$ cat src/rtl/wrt_track.sv
// Pipeline write tracker: shifts issued-instruction destination/branch info through D, X, M, W
// and keeps a per-register count of writes still in flight.
module wrt_track #(
    parameter int NREG = 8,
    parameter int RW   = 3
) (
    input  logic            clk,
    input  logic            rst_n,
    input  logic            in_valid,
    input  logic            in_regWrt,
    input  logic [RW-1:0]   in_wrtReg,
    input  logic            in_branch,
    input  logic            freeze,
    input  logic            flush,
    output logic            regWrtD,
    output logic            regWrtX,
    output logic            regWrtM,
    output logic            regWrtW,
    output logic [RW-1:0]   wrtRegD,
    output logic [RW-1:0]   wrtRegX,
    output logic [RW-1:0]   wrtRegM,
    output logic [RW-1:0]   wrtRegW,
    output logic            branchInstD,
    output logic            branchInstX,
    output logic            branchInstM,
    output logic            branchInstW,
    output logic [NREG-1:0] busy,
    output logic            retire_valid
);

    typedef struct packed {
        logic          v;
        logic          wr;
        logic [RW-1:0] rd;
        logic          br;
    } slot_t;

    slot_t      d_q, x_q, m_q, w_q;
    slot_t      d_d, x_d, m_d, w_d;
    slot_t      in_slot;
    logic       retire_q, retire_d;
    logic       acc_in;   // input enters D this edge
    logic       sq_dx;    // D and X writers are squashed this edge
    logic       ret_w;    // W advances this edge

    logic [2:0] cnt_q  [NREG];
    logic [2:0] cnt_d  [NREG];
    logic [3:0] cnt_nx [NREG];
    logic       inc    [NREG];
    logic [1:0] dec    [NREG];

    // NOTE: every combinational output gets a default before any branch so no latch is inferred.
    always_comb begin
        d_d      = d_q;
        x_d      = x_q;
        m_d      = m_q;
        w_d      = w_q;
        acc_in   = 1'b0;
        sq_dx    = 1'b0;
        ret_w    = 1'b0;
        in_slot.v  = in_valid;
        in_slot.wr = in_valid & in_regWrt;
        in_slot.rd = in_wrtReg;
        in_slot.br = in_valid & in_branch;

        if (freeze) begin
            if (flush) begin
                d_d   = '0;
                x_d   = '0;
                sq_dx = 1'b1;
            end
        end else if (flush) begin
            w_d   = m_q;
            m_d   = '0;
            x_d   = '0;
            d_d   = '0;
            sq_dx = 1'b1;
            ret_w = 1'b1;
        end else begin
            w_d    = m_q;
            m_d    = x_q;
            x_d    = d_q;
            d_d    = in_slot;
            acc_in = 1'b1;
            ret_w  = 1'b1;
        end

        retire_d = ret_w & w_q.v & w_q.wr;
    end

    // Increment and all decrements are summed together so a same-register enter/leave nets to zero.
    always_comb begin
        for (int r = 0; r < NREG; r++) begin
            inc[r] = acc_in & in_slot.wr & (in_slot.rd == RW'(r));
            dec[r] = 2'(ret_w & w_q.v & w_q.wr & (w_q.rd == RW'(r)))
                   + 2'(sq_dx & d_q.v & d_q.wr & (d_q.rd == RW'(r)))
                   + 2'(sq_dx & x_q.v & x_q.wr & (x_q.rd == RW'(r)));
            cnt_nx[r] = {1'b0, cnt_q[r]} + {3'b000, inc[r]} - {2'b00, dec[r]};
            cnt_d[r]  = cnt_nx[r][2:0];
        end
    end

    // NOTE: sequential state uses non-blocking assignments; the counters are explicitly reset
    // because pending writes must be discarded on reset.
    always_ff @(posedge clk or negedge rst_n) begin
        if (!rst_n) begin
            d_q      <= '0;
            x_q      <= '0;
            m_q      <= '0;
            w_q      <= '0;
            retire_q <= 1'b0;
            for (int r = 0; r < NREG; r++) cnt_q[r] <= '0;
        end else begin
            d_q      <= d_d;
            x_q      <= x_d;
            m_q      <= m_d;
            w_q      <= w_d;
            retire_q <= retire_d;
            for (int r = 0; r < NREG; r++) cnt_q[r] <= cnt_d[r];
        end
    end

    assign regWrtD      = d_q.v & d_q.wr;
    assign regWrtX      = x_q.v & x_q.wr;
    assign regWrtM      = m_q.v & m_q.wr;
    assign regWrtW      = w_q.v & w_q.wr;
    assign wrtRegD      = d_q.rd;
    assign wrtRegX      = x_q.rd;
    assign wrtRegM      = m_q.rd;
    assign wrtRegW      = w_q.rd;
    assign branchInstD  = d_q.v & d_q.br;
    assign branchInstX  = x_q.v & x_q.br;
    assign branchInstM  = m_q.v & m_q.br;
    assign branchInstW  = w_q.v & w_q.br;
    assign retire_valid = retire_q;

    for (genvar r = 0; r < NREG; r++) begin : g_cnt
        assign busy[r] = |cnt_q[r];

        // A wrapped 4-bit next value (13..15) means underflow; anything above 4 means overflow.
        a_cnt_range : assert property (@(posedge clk) disable iff (!rst_n) cnt_nx[r] <= 4'd4)
            else $error("wrt_track: cnt[%0d] out of range", r);
    end

endmodule

$ cat config.mk
export PLATFORM = asap7
export DESIGN_NAME = wrt_track
export DESIGN_NICKNAME = d
export VERILOG_FILES = /design/src/rtl/wrt_track.sv
export SDC_FILE = /design/constraint.sdc
export NUM_CORES = 1
export LEC_CHECK = 0
export ABC_CLOCK_PERIOD_IN_PS = 826
export BUFFER_PORTS_ARGS = -buffer_cell BUFx2_ASAP7_75t_R
export CAP_MARGIN = 40
export CORE_ASPECT_RATIO = 1.2
export CORE_MARGIN = 1
export CORE_UTILIZATION = 30
export CORNER = WC
export CTS_BUF_LIST = BUFx4_ASAP7_75t_R BUFx8_ASAP7_75t_R
export CTS_CLUSTER_SIZE = 16
export DETAILED_ROUTE_END_ITERATION = 16
export HOLD_SLACK_MARGIN = 8.0
export PLACE_DENSITY_LB_ADDON = 0.15
export SLEW_MARGIN = 0
export SYNTH_ARGS = -nofsm -noshare
export SYNTH_HDL_FRONTEND = slang
export SYNTH_SLANG_ARGS = --single-unit
$ cat constraint.sdc
# times in ps, capacitances in fF
create_clock -name clk -period 826 [get_ports clk]
set_input_delay 0 -clock clk [delete_from_list [all_inputs] [get_ports clk]]
set_output_delay 0 -clock clk [all_outputs]
set_load 5 [all_outputs]
---- After elaboration in Yosys (flattened, before gate mapping) ----
Index checks and enable logic that the tools add are counted.
operators by class
  reduce and logical (&&, ||, !) cells .... 12
  $add $sub $neg .......................... 32
  equal/unequal tests ..................... 28
  bitwise operators ....................... 51
  mux-type cells .......................... 9
operators with widths
  cell                                                  number
  equality test 3 bit (second input constant)           16
  AND 2 x 1 -> 2 bit                                    21
  AND 1 bit                                             30
  two-way mux 6 bit                                     5
  adder 2 bit                                           14
  adder 3 x 1 -> 3 bit                                  8
  equality test 3 x 2 -> 1 bit (second input constant)  8
  OR reduction 3 bit                                    8
  subtractor 3 x 2 -> 3 bit                             8
  equality test 3 x 1 -> 1 bit (second input constant)  4
  zero test 3 bit                                       4
  two-way mux 1 bit                                     4
  adder 1 x 1 -> 2 bit                                  1
  adder 2 x 1 -> 2 bit                                  1
storage, ports and cells
  register bits after elaboration ......... 49
  bits of input ports ..................... 10

---- Longest topological paths before layout ----
Gate-level depths: netlist (run 1).
  depth after elaboration ................. 7
  mapped depth ............................ 11
  gate-level depth less buffers ........... 10

---- Least setup slack after synthesis (run 1) ----
Ideal clock, no wire load.
  path type ............................... reg2reg
  start point ............................. register w_q[5] (netlist bit)
  end point ............................... register cnt_q[17] (netlist bit)
  slack ................................... 169.0 ps
  required time ........................... 791.8 ps
  clock period less this slack ............ 657.0 ps
  buffers on the path ..................... 0
  arrival ................................. 622.8 ps
  stages on the path, launching flop included .. 10
  library setup time ...................... 34.2 ps
  cells stage by stage .................... DFFASRHQNx1 > OR3x1 > OR2x2 > OR3x1 > FAx1 > OR3x1 > AOI21x1 > FAx1 > XOR2x2 > XNOR2x2
RTL lines
  what                    line  text
  start, declared         38    slot_t d_q, x_q, m_q, w_q;
  start signal, assigned  117   w_q <= w_d;
  end, declared           46    logic [2:0] cnt_q [NREG];

==> summary.txt, run 1 <==
Outcome
  – Status: finished, final reports clean

Pwr
  – Leak Pwr: 489 nW
  – Max IR drop VDD: 0.766 mV
  – Tot Pwr: 211 µW
  – PD cells: 3900 nW/µm²

Logic synthesis
  – Register bit total from synthesis: 49
  – Synthesis Warnings: 1
  – Sequential area share after synthesis: 0.396
  – Syn_area_per_cell: 0.139 µm²
  – Mapped cell area: 46.9 µm²
  – Mapped Cells: 337
  – Synth cell types: 28

Routing
  – Routed Antenna Nets: 0
  – WL final: 902 µm
  – DR DRC count: 0
  – Via count: 2911
  – Mean number of vias per cell: 5.67
  – WL/cell: 1.76 µm
  – Router iterations before antenna repair: 3
  – DR iter-0 viols: 75

Layout
  – Share of layout cells above drive strength 1: 0.322
  – Layout fillers: 791
  – Most frequent cells in the layout: BUFx2, INVx1, DFFASRHQNx1, TIEHIx1
  – Fin nets: 438
  – Largest Register: cnt_q
  – Register area: 18.6 µm²
  – Area of the multi-input gates: 23.4 µm²
  – Antenna diodes: 0
  – Leading cell type in the layout, fill and taps excluded: BUFx2
  – Max reg flops: 24
  – Area grow syn2layout: 15.3%

Setup path
  – Critical R2R Launch: w_q[5]
  – Buf/Inv on CP: 0
  – Critical path data arrival time: 775 ps
  – Nature of the critical path startpoint: flip-flop
  – CP endpoint: cnt_q[17]
  – CP startpoint: w_q[5]
  – Reg2reg end: cnt_q[17]
  – CP Max Fanout: 5
  – Crit path required time: 885 ps
  – Stages on worst setup path: 9
  – CP max stage delay: 161 ps
  – Worst path cell trace: OR3x1 > OR2x2 > OR3x1 > FAx1 > OR3x1 > AOI21x1 > FAx1 > XOR2x2 > XNOR2x2
  – Endpoint type of the worst setup path: flip-flop
  – FF-to-FF setup slack: 110 ps
  – CP top delay family: simple AND/OR/NAND/NOR gates
  – Worst path slowest cell: FAx1
  – Cell count of the worst reg-to-reg path: 9
  – Critical path class: flip-flop to flip-flop
  – Most Frequent Cell on Critical Path: OR3x1

STA
  – Clock Skew: 6.31 ps
  – F_max: 1400 MHz
  – Min cycle time layout: 716 ps
  – Hold_ws: 13.0 ps
  – Worst Max-Slew Pin Slew: 208 ps
  – Finish-stage setup viols: 0
  – Setup TNS: 0 ps
  – Crit share post-route: 0.867
  – Worst slew margin: 0.350
  – RSZ-0062 raised after global routing: no
  – Final hold vios: 0
  – Fin worst setup slack: 110 ps
  – Pins over their slew limit: 0

Floorplanning
  – Die H: 15.7 µm
  – Chip Width: 13.4 µm
  – Core Area: 153 µm²
  – Full die area: 211 µm²
  – I/O pin count: 39
  – Initial core utilization: 0.307
  – Std-Cell Rows: 50

Global routing
  – Largest net degree at the start of global routing: 35
  – Vias in the first global route: 2908
  – Grt ovf: 0
  – First-pass GRT wire length: 1470 µm
  – Tot GR Track Use: 0.0556

Clock network
  – CTS sink count: 49
  – H-tree levels: 2
  – CTS buffer count: 5
  – Max Root-Sink Buffers: 2
  – Postcts setup bufs: 0
  – TritonCTS clock tree: done
  – Clk Latency, worst-skew pair: 86 ps
  – Root buffer cell: BUFx4
  – Clk slew on worst S/H paths: 45 ps

Place
  – IO buf count: 38
  – Dpl hpwl: 712 µm
  – Final GP Congestion: 0.547
  – Pre-CTS WS: 117 ps

Hold path
  – Worst hold path type: input pin to flip-flop

Job
  – Max Cap Viol: 0
## stage by stage
stage / cells / util / instance area [µm²]
final: 513 / 0.353 / 54.1
after global routing: 513 / 0.353 / 54.1
after CTS: 513 / 0.353 / 54.1
after detailed placement: 491 / 0.342 / 52.3
after global placement: 491 / 0.342 / 52.3
after floorplan: 385 / - / 49.0
## where the power goes
| group | internal, mW | total (mW) | switching [mW] | leakage (nW) |
|---|---|---|---|---|
| Clock | 0.0113 | 0.0301 | 0.0188 | 12.7 |
| Sequential | 0.0710 | 0.0874 | 0.0163 | 113 |
| Combinational | 0.0540 | 0.0933 | 0.0390 | 363 |
## synth_stat cells
cell type,number,area share
OR2x6,1,0.0037
BUFx2,32,0.050
TIEHIx1,1,0.00093
OAI21x1,3,0.0075
XOR2x2,21,0.072
AO22x1,3,0.0084
AND4x1,4,0.0087
NOR2x1,21,0.039
FAx1,16,0.070
XNOR2x1,1,0.0037
DFFASRHQNx1,49,0.40
NAND2x1,17,0.032
BUFx6f,1,0.0031
OAI22x1,5,0.016
AND5x1,2,0.0050
OR2x2,9,0.017
INVx1,51,0.048
OA21x2,3,0.0065
OR5x1,1,0.0025
OR4x1,11,0.024
AO21x1,2,0.0037
OR3x1,21,0.039
OA211x2,10,0.025
AND3x1,18,0.034
AND2x2,13,0.024
XNOR2x2,13,0.044
AOI21x1,6,0.015
BUFx3,2,0.0037
## logic make-up (layout without fill, tap and decap cells)
group | count (synthesis) | after routing | synth area share
flip-flops | 49 | 49 | 0.396
buffers and inverters | 86 | 114 | 0.104
AND/OR/NAND/NOR | 118 | 118 | 0.228
adder cells (fa/ha/maj) | 16 | 16 | 0.0696
other | 1 | 49 | 0.000932
AO/OA/AOI/OAI | 32 | 32 | 0.0814
XOR/XNOR | 35 | 35 | 0.120
## final cells by class
| class | count | area share |
|---|---|---|
| clock buffer | 6 | 0.0113 |
| clock inverter | 2 | 0.00323 |
| inverter | 51 | 0.0412 |
| multi-input combinational | 201 | 0.433 |
| sequential | 49 | 0.343 |
| tap | 100 | 0.0539 |
| tie | 49 | 0.0396 |
| timing repair buffer | 55 | 0.0741 |
## worst reg2reg max path: cells and delay by family (launching register included)
| family | cells | stage delay [ps] |
|---|---|---|
| AO/OA/AOI/OAI | 1 | 25 |
| XOR/XNOR | 2 | 94 |
| adder cells (fa/ha/maj) | 2 | 196 |
| flip-flops | 1 | 120 |
| AND/OR/NAND/NOR | 4 | 255 |
## what timing repair did
action | CTS | global route
setup endpoints to repair | 0 | 0
hold buffers | 14 | 0
endpoints found under the hold margin | 35 | 0
gates resized for setup | 0 | 0
## routing by layer
metal	up-vias	wire length [µm]	track usage	share of wire
M1	1120	-	-	-
M2	1671	355	0.120	0.39
M3	95	473	0.118	0.52
M4	25	48	0.0158	0.053
M5	0	25	0.0149	0.028
M6	0	0	0	0
M7	-	0	0	0
## worst min-delay path by stage
stage	depth (start not counted)	slack, ps	from	end
6_report	5	13	freeze	retire_valid
5_1_grt	5	15	freeze	retire_valid
4_1_cts	5	13	freeze	retire_valid
3_5_place_dp	1	32	rst_n	cnt_q[7]
3_3_place_gp	1	32	rst_n	cnt_q[7]
2_1_floorplan	0	-28	rst_n	cnt_q[0]
Note: power is estimated with default switching activity, not from simulation.
==> run 2: changes to the inputs <==
--- a/config.mk
+++ b/config.mk
@@ -5,7 +5,7 @@
 export SDC_FILE = /design/constraint.sdc
 export NUM_CORES = 1
 export LEC_CHECK = 0
-export ABC_CLOCK_PERIOD_IN_PS = 826
+export ABC_CLOCK_PERIOD_IN_PS = 800
 export BUFFER_PORTS_ARGS = -buffer_cell BUFx2_ASAP7_75t_R
 export CAP_MARGIN = 40
 export CORE_ASPECT_RATIO = 1.2
@@ -15,6 +15,7 @@
 export CTS_BUF_LIST = BUFx4_ASAP7_75t_R BUFx8_ASAP7_75t_R
 export CTS_CLUSTER_SIZE = 16
 export DETAILED_ROUTE_END_ITERATION = 16
+export GPL_TIMING_DRIVEN = 0
 export HOLD_SLACK_MARGIN = 8.0
 export PLACE_DENSITY_LB_ADDON = 0.15
 export SLEW_MARGIN = 0
==> constraint.sdc (replaced) <==
# times in ps, capacitances in fF
create_clock -name clk -period 800 [get_ports clk]
set_input_delay 0 -clock clk [delete_from_list [all_inputs] [get_ports clk]]
set_output_delay 0 -clock clk [all_outputs]
set_load 5 [all_outputs]
==> run 2 against run 1 <==
  * Combinational power increased by 8%
  * Register-to-register slack got worse by 32 ps
  * Sequential share of layout area is 1.7 points lower
  * First-iteration DRC count is 33% lower
==> summary.txt, run 2 (synthesized netlist as in run 1, its figures left out) <==
Outcome
  – Status: finished, final reports clean

Clock network
  – Root buffer cell: BUFx4
  – Max Root-Sink Buffers: 2
  – Clk Latency, worst-skew pair: 85 ps
  – TritonCTS clock tree: done
  – Clk slew on worst S/H paths: 45 ps
  – Postcts setup bufs: 0
  – CTS sink count: 49
  – H-tree levels: 2
  – CTS buffer count: 5
  – Post_cts resized: 0
  – Post-CTS Hold Buffers: 15

Setup path
  – Endpoint type of the worst setup path: flip-flop
  – Nature of the critical path startpoint: flip-flop
  – Critical R2R Launch: w_q[5]
  – Cell count of the worst reg-to-reg path: 9
  – Critical path data arrival time: 780 ps
  – CP Max Fanout: 5
  – Reg2reg end: cnt_q[17]
  – FF-to-FF setup slack: 77 ps
  – Critical path class: flip-flop to flip-flop
  – Crit path required time: 857 ps

Routing
  – WL final: 909 µm
  – M4 wire len: 54 µm
  – Via count: 3089
  – Total length of routed M3 wires: 491 µm
  – Highest Signal Layer: M5
  – DR iter-0 viols: 50
  – DR DRC count: 0
  – WL/cell: 1.66 µm
  – Mean number of vias per cell: 5.66
  – Routed Antenna Nets: 0
  – M2 WL: 336 µm
  – Router iterations before antenna repair: 2

Layout
  – Final Instance Area: 56.9 µm²
  – Max reg flops: 24
  – Area of the multi-input gates: 23.4 µm²
  – Antenna diodes: 0
  – Layout fillers: 851
  – Area grow syn2layout: 21.3%
  – Fin nets: 471
  – Register area: 18.6 µm²
  – Leading cell type in the layout, fill and taps excluded: BUFx2
  – Share of layout cells above drive strength 1: 0.372
  – Fin cells: 546
  – Most frequent cells in the layout: BUFx2, INVx1, DFFASRHQNx1, TIEHIx1
  – Largest Register: cnt_q

Place
  – IO buf count: 36
  – Final GP Congestion: 0.538
  – Dpl hpwl: 733 µm
  – Cell area after placement: 54.9 µm²
  – Cells after DPL: 522

Pwr
  – Comb pwr share: 0.455
  – Net Sw Frac: 0.345
  – Internal power: 145 µW
  – Leak Pwr: 543 nW
  – Sw power: 76.3 µW
  – Tot Pwr: 221 µW
  – Sequential share of power: 0.402
  – Max IR drop VDD: 0.911 mV
  – PD cells: 3890 nW/µm²
  – Clock network power share: 0.143

Global routing
  – Tot GR Track Use: 0.0554
  – Grt ovf: 0
  – Vias in the first global route: 3071
  – Largest net degree at the start of global routing: 26
  – First-pass GRT wire length: 1470 µm

Floorplanning
  – Full die area: 211 µm²
  – Initial core utilization: 0.307
  – Core Area: 153 µm²
  – Std-Cell Rows: 50
  – I/O pin count: 39
  – Die H: 15.7 µm
  – Chip Width: 13.4 µm

STA
  – Worst Max-Slew Pin Slew: 192 ps
  – Final hold vios: 0
  – F_max: 1380 MHz
  – Setup TNS: 0 ps
  – Worst slew margin: 0.400
  – Finish-stage setup viols: 0
  – Hold_ws: 17.4 ps
  – Clock Skew: 6.84 ps
  – Crit share post-route: 0.903
  – Min cycle time layout: 723 ps
  – RSZ-0062 raised after global routing: no
  – Pins over their slew limit: 0

Hold path
  – Hold EP: d_q[0]
  – HP Start: in_valid
  – Hold depth: 5
  – Worst hold path type: input pin to flip-flop

Job
  – Max Cap Viol: 0
-- run 2: cell types whose count changed in the layout (fill, tap and decap cells not counted) --
cell / delta
INVx4: -1
BUFx2: +28
BUFx4: -1
INVx3: +1
BUFx8: +1
BUFx16f: +1
BUFx3: +3
BUFx6f: +1
-- run 2: routing by layer --
layer  track usage  vias to the layer above
M3           0.121                      123
M7               0                        -
M1               -                     1184
M5          0.0153                        0
M4          0.0156                       25
M2           0.115                     1757
M6               0                        0
-- run 2: worst max-delay path by stage --
stage	to	slack (ps)	cells past startpoint	startpoint
final	cnt_q[17]	77	9	w_q[5]
after global routing	cnt_q[17]	54	9	w_q[5]
after CTS	cnt_q[17]	69	9	w_q[5]
after detailed placement	cnt_q[17]	85	9	w_q[5]
after global placement	cnt_q[17]	80	9	w_q[5]
after floorplan	cnt_q[17]	143	9	w_q[5]
-- run 2: through the flow --
| step | utilization | worst slack, ps |
|---|---|---|
| CTS | 0.371 | 69.1 |
| finish | 0.372 | 77.3 |
| floorplan | - | 143 |
| global placement | 0.356 | 80.1 |
| global route | 0.372 | 53.8 |
| detailed placement | 0.359 | 84.7 |
-- run 2: layout make-up --
class	count	share of cell area
flip-flops and latches	49	0.326
well taps	100	0.0512
plain buffers	35	0.0466
multi-input cells	201	0.412
inverters	51	0.0392
clock buffers	6	0.0120
clock inverters	2	0.00282
tie cells	49	0.0377
repair buffers	53	0.0725
-- run 2: power groups by stage --
stage / clock network [mW] / registers, mW / logic [mW]
finish: 0.0316 / 0.0889 / 0.101
global route: 0.0347 / 0.0906 / 0.106
CTS: 0.0329 / 0.0892 / 0.102
detailed placement: 0 / 0.0908 / 0.100
global placement: 0 / 0.0906 / 0.0986
floorplan: 0 / 0.0884 / 0.0880
-- run 2: worst max-delay path, stage by stage (launching register included) --
cell and delay (ps):
DFFASRHQNx1 122, OR3x1 75, OR2x2 50, OR3x1 57, FAx1 159, OR3x1 76, AOI21x1 25, FAx1 35
XOR2x2 50, XNOR2x2 44
==> run 3: changes to the inputs <==
--- a/config.mk
+++ b/config.mk
@@ -5,8 +5,9 @@
 export SDC_FILE = /design/constraint.sdc
 export NUM_CORES = 1
 export LEC_CHECK = 0
+export ABC_AREA = 1
 export ABC_CLOCK_PERIOD_IN_PS = 800
-export BUFFER_PORTS_ARGS = -buffer_cell BUFx2_ASAP7_75t_R
+export BUFFER_PORTS_ARGS = -buffer_cell BUFx4_ASAP7_75t_R
 export CAP_MARGIN = 40
 export CORE_ASPECT_RATIO = 1.2
 export CORE_MARGIN = 1
@@ -15,6 +16,7 @@
 export CTS_BUF_LIST = BUFx4_ASAP7_75t_R BUFx8_ASAP7_75t_R
 export CTS_CLUSTER_SIZE = 16
 export DETAILED_ROUTE_END_ITERATION = 16
+export GPL_ROUTABILITY_DRIVEN = 0
 export GPL_TIMING_DRIVEN = 0
 export HOLD_SLACK_MARGIN = 8.0
 export PLACE_DENSITY_LB_ADDON = 0.15
==> run 3 against run 2 <==
  * Total power decreased by 24%
  * Combinational power fell by 36%
  * First-iteration DRC count up 16%
  * Design area is 6.6% higher
  * Utilization is 0.79 points higher
  * Critical path type unchanged
  * Largest power group is now sequential cells
==> summary.txt, run 3 <==
Floorplanning
  – Initial core utilization: 0.307
  – Chip Width: 13.7 µm
  – I/O pin count: 39
  – Core Area: 160 µm²
  – Std-Cell Rows: 51
  – Die H: 16.0 µm
  – Full die area: 219 µm²

Layout
  – Area grow syn2layout: 23.8%
  – Largest Register: cnt_q
  – Max reg flops: 24
  – Leading cell type in the layout, fill and taps excluded: INVx1
  – Util after Layout: 0.380
  – Antenna diodes: 0
  – Most frequent cells in the layout: INVx1, DFFASRHQNx1, TIEHIx1
  – Fin nets: 486
  – Share of layout cells above drive strength 1: 0.306
  – Fin cells: 563

Routing
  – Router iterations before antenna repair: 3
  – Via count: 3192
  – WL final: 951 µm
  – Routed Antenna Nets: 0
  – WL/cell: 1.69 µm
  – DR iter-0 viols: 58
  – DR DRC count: 0
  – Mean number of vias per cell: 5.67

Pwr
  – Max IR drop VDD: 0.602 mV
  – PD cells: 2760 nW/µm²
  – Leak Pwr: 631 nW

Logic synthesis
  – Largest family of logic cells by synthesized area: simple AND/OR/NAND/NOR gates
  – Post-synthesis simple-gate area fraction: 0.280
  – Post-synthesis async set-or-reset flop share: 1.00
  – Mapped cell area: 49.0 µm²
  – Synthesis Warnings: 1
  – Synth top area share: 0.379
  – Synth cell types: 26
  – Most frequent cell after synthesis: INVx1
  – Register bit total from synthesis: 49
  – Post-synthesis adder-cell area fraction: 0.0666
  – Post-synth top flop: DFFASRHQNx1
  – Syn_area_per_cell: 0.143 µm²
  – Mapped Cells: 343
  – Xor/xnor share of the synthesized area: 0.0817
  – List of most frequent post-synthesis cells: INVx1, DFFASRHQNx1, NOR2x1, NAND3x1, AND3x1
  – Compound-gate portion of the synthesized area: 0.0972
  – Sequential area share after synthesis: 0.379
  – Yosys top cell by area: DFFASRHQNx1
  – Top post-synthesis cells by area: DFFASRHQNx1, NAND3x1, FAx1

Clock network
  – Max Root-Sink Buffers: 2
  – Clk Latency, worst-skew pair: 89 ps
  – TritonCTS clock tree: done
  – CTS buffer count: 5
  – CTS sink count: 49
  – H-tree levels: 2
  – Clk slew on worst S/H paths: 47 ps
  – Root buffer cell: BUFx4

Setup path
  – Worst path slowest cell: FAx1
  – Crit path required time: 863 ps
  – Critical path data arrival time: 777 ps
  – Worst path cell trace: NOR2x1 > AND2x2 > NAND2x1 > OR3x1 > FAx1 > OAI21x1 > INVx2 > OA21x2 > FAx1 > XOR2x2 > XNOR2x2
  – CP max stage delay: 149 ps
  – Endpoint type of the worst setup path: flip-flop
  – Nature of the critical path startpoint: flip-flop
  – Most Frequent Cell on Critical Path: FAx1
  – Critical path class: flip-flop to flip-flop
  – CP Max Fanout: 4

STA
  – Setup TNS: 0 ps
  – Pins over their slew limit: 0
  – RSZ-0062 raised after global routing: no
  – Finish-stage setup viols: 0
  – F_max: 1400 MHz
  – Worst Max-Slew Pin Slew: 174 ps
  – Crit share post-route: 0.893
  – Final hold vios: 0
  – Min cycle time layout: 714 ps
  – Worst slew margin: 0.456
  – Clock Skew: 7.38 ps
  – Hold_ws: 13.2 ps

Hold path
  – Worst hold path type: input pin to async pin

Place
  – Dpl hpwl: 733 µm
  – IO buf count: 36
  – Cells after DPL: 529

Global routing
  – First-pass GRT wire length: 1560 µm
  – Grt ovf: 0
  – Tot GR Track Use: 0.0568
  – Largest net degree at the start of global routing: 50
  – Vias in the first global route: 3148

Job
  – Max Cap Viol: 0

Outcome
  – Status: finished, final reports clean
==> run 3: cell count changes in the layout (fill, tap and decap cells not counted), sizes merged, moves of 10 or more <==
cell and change:
AO21 +17, OA211 -10, INV +12, OAI21 +11, AND2 -11, OR2 -10
NAND3 +24
==> run 3: critical path: cells and delay by family (launching register included) <==
kind	cells	cell delay, ps
adder cells (fa/ha/maj)	2	185
AND/OR/NAND/NOR	4	161
flip-flops	1	120
AO/OA/AOI/OAI	2	100
XOR/XNOR	2	95
buffers and inverters	1	23
==> run 3: layout make-up <==
cell class	count	area (µm²)
inverters	63	2.87
flip-flops and latches	49	18.6
plain buffers	21	1.79
repair buffers	62	5.67
clock buffers	6	0.685
clock inverters	2	0.219
well taps	102	2.97
fillers	836	99.2
tie cells	49	2.14
multi-input cells	209	25.8
==> run 3: through the flow <==
step           worst slack [ps]  power [mW]  instance area [µm²]
3_3_place_gp               97.7       0.132                 57.8
6_report                   85.9       0.167                 60.7
3_5_place_dp               88.9       0.133                 57.8
2_1_floorplan              98.0       0.122                 51.1
4_1_cts                    81.7       0.170                 60.7
5_1_grt                    54.6       0.175                 60.7
==> run 3: where the power goes <==
part	internal [mW]	switching, mW	leakage (nW)
Combinational	0.0357	0.0281	509
Clock	0.0136	0.0207	15.4
Sequential	0.0576	0.0111	107
Total	0.107	0.0600	631
==> run 3: cell families (layout without fill, tap and decap cells) <==
family                     count (synthesis)  count (layout)
buffers and inverters                     84             154
other                                      1              49
adders and majority gates                 16              16
xor gates and xnor gates                  25              25
and+or+nand+nor                          122             122
AOI/OAI and AO/OA                         46              46
DFF                                       49              49
==> run 3: repair_timing <==
action | 4_1_cts | 5_1_grt
hold endpoints to repair | 76 | 0
setup buffers | 0 | 0
hold buffers | 26 | 0
==> run 3: path summary, 6_finish.rpt <==
path / startpoint / endpoint / slack, ps / cells after the start
max reg2reg: w_q[5] / cnt_q[20] / 86 / 11
min: rst_n / cnt_q[16] / 13 / 5
max in group asynchronous: rst_n / d_q[4] / 739 / 5
min in group clk: in_wrtReg[2] / wrtRegD[2] / 16 / 4
min reg2reg: cnt_q[6] / cnt_q[6] / 102 / 2
max: w_q[5] / cnt_q[20] / 86 / 11
==> run 3: routing by layer <==
metal  global-route usage  wire length, µm
M3                  0.120              503
M2                  0.124              375
M7                      0                0
M6                      0                0
M5                 0.0135               20
M4                 0.0184               51
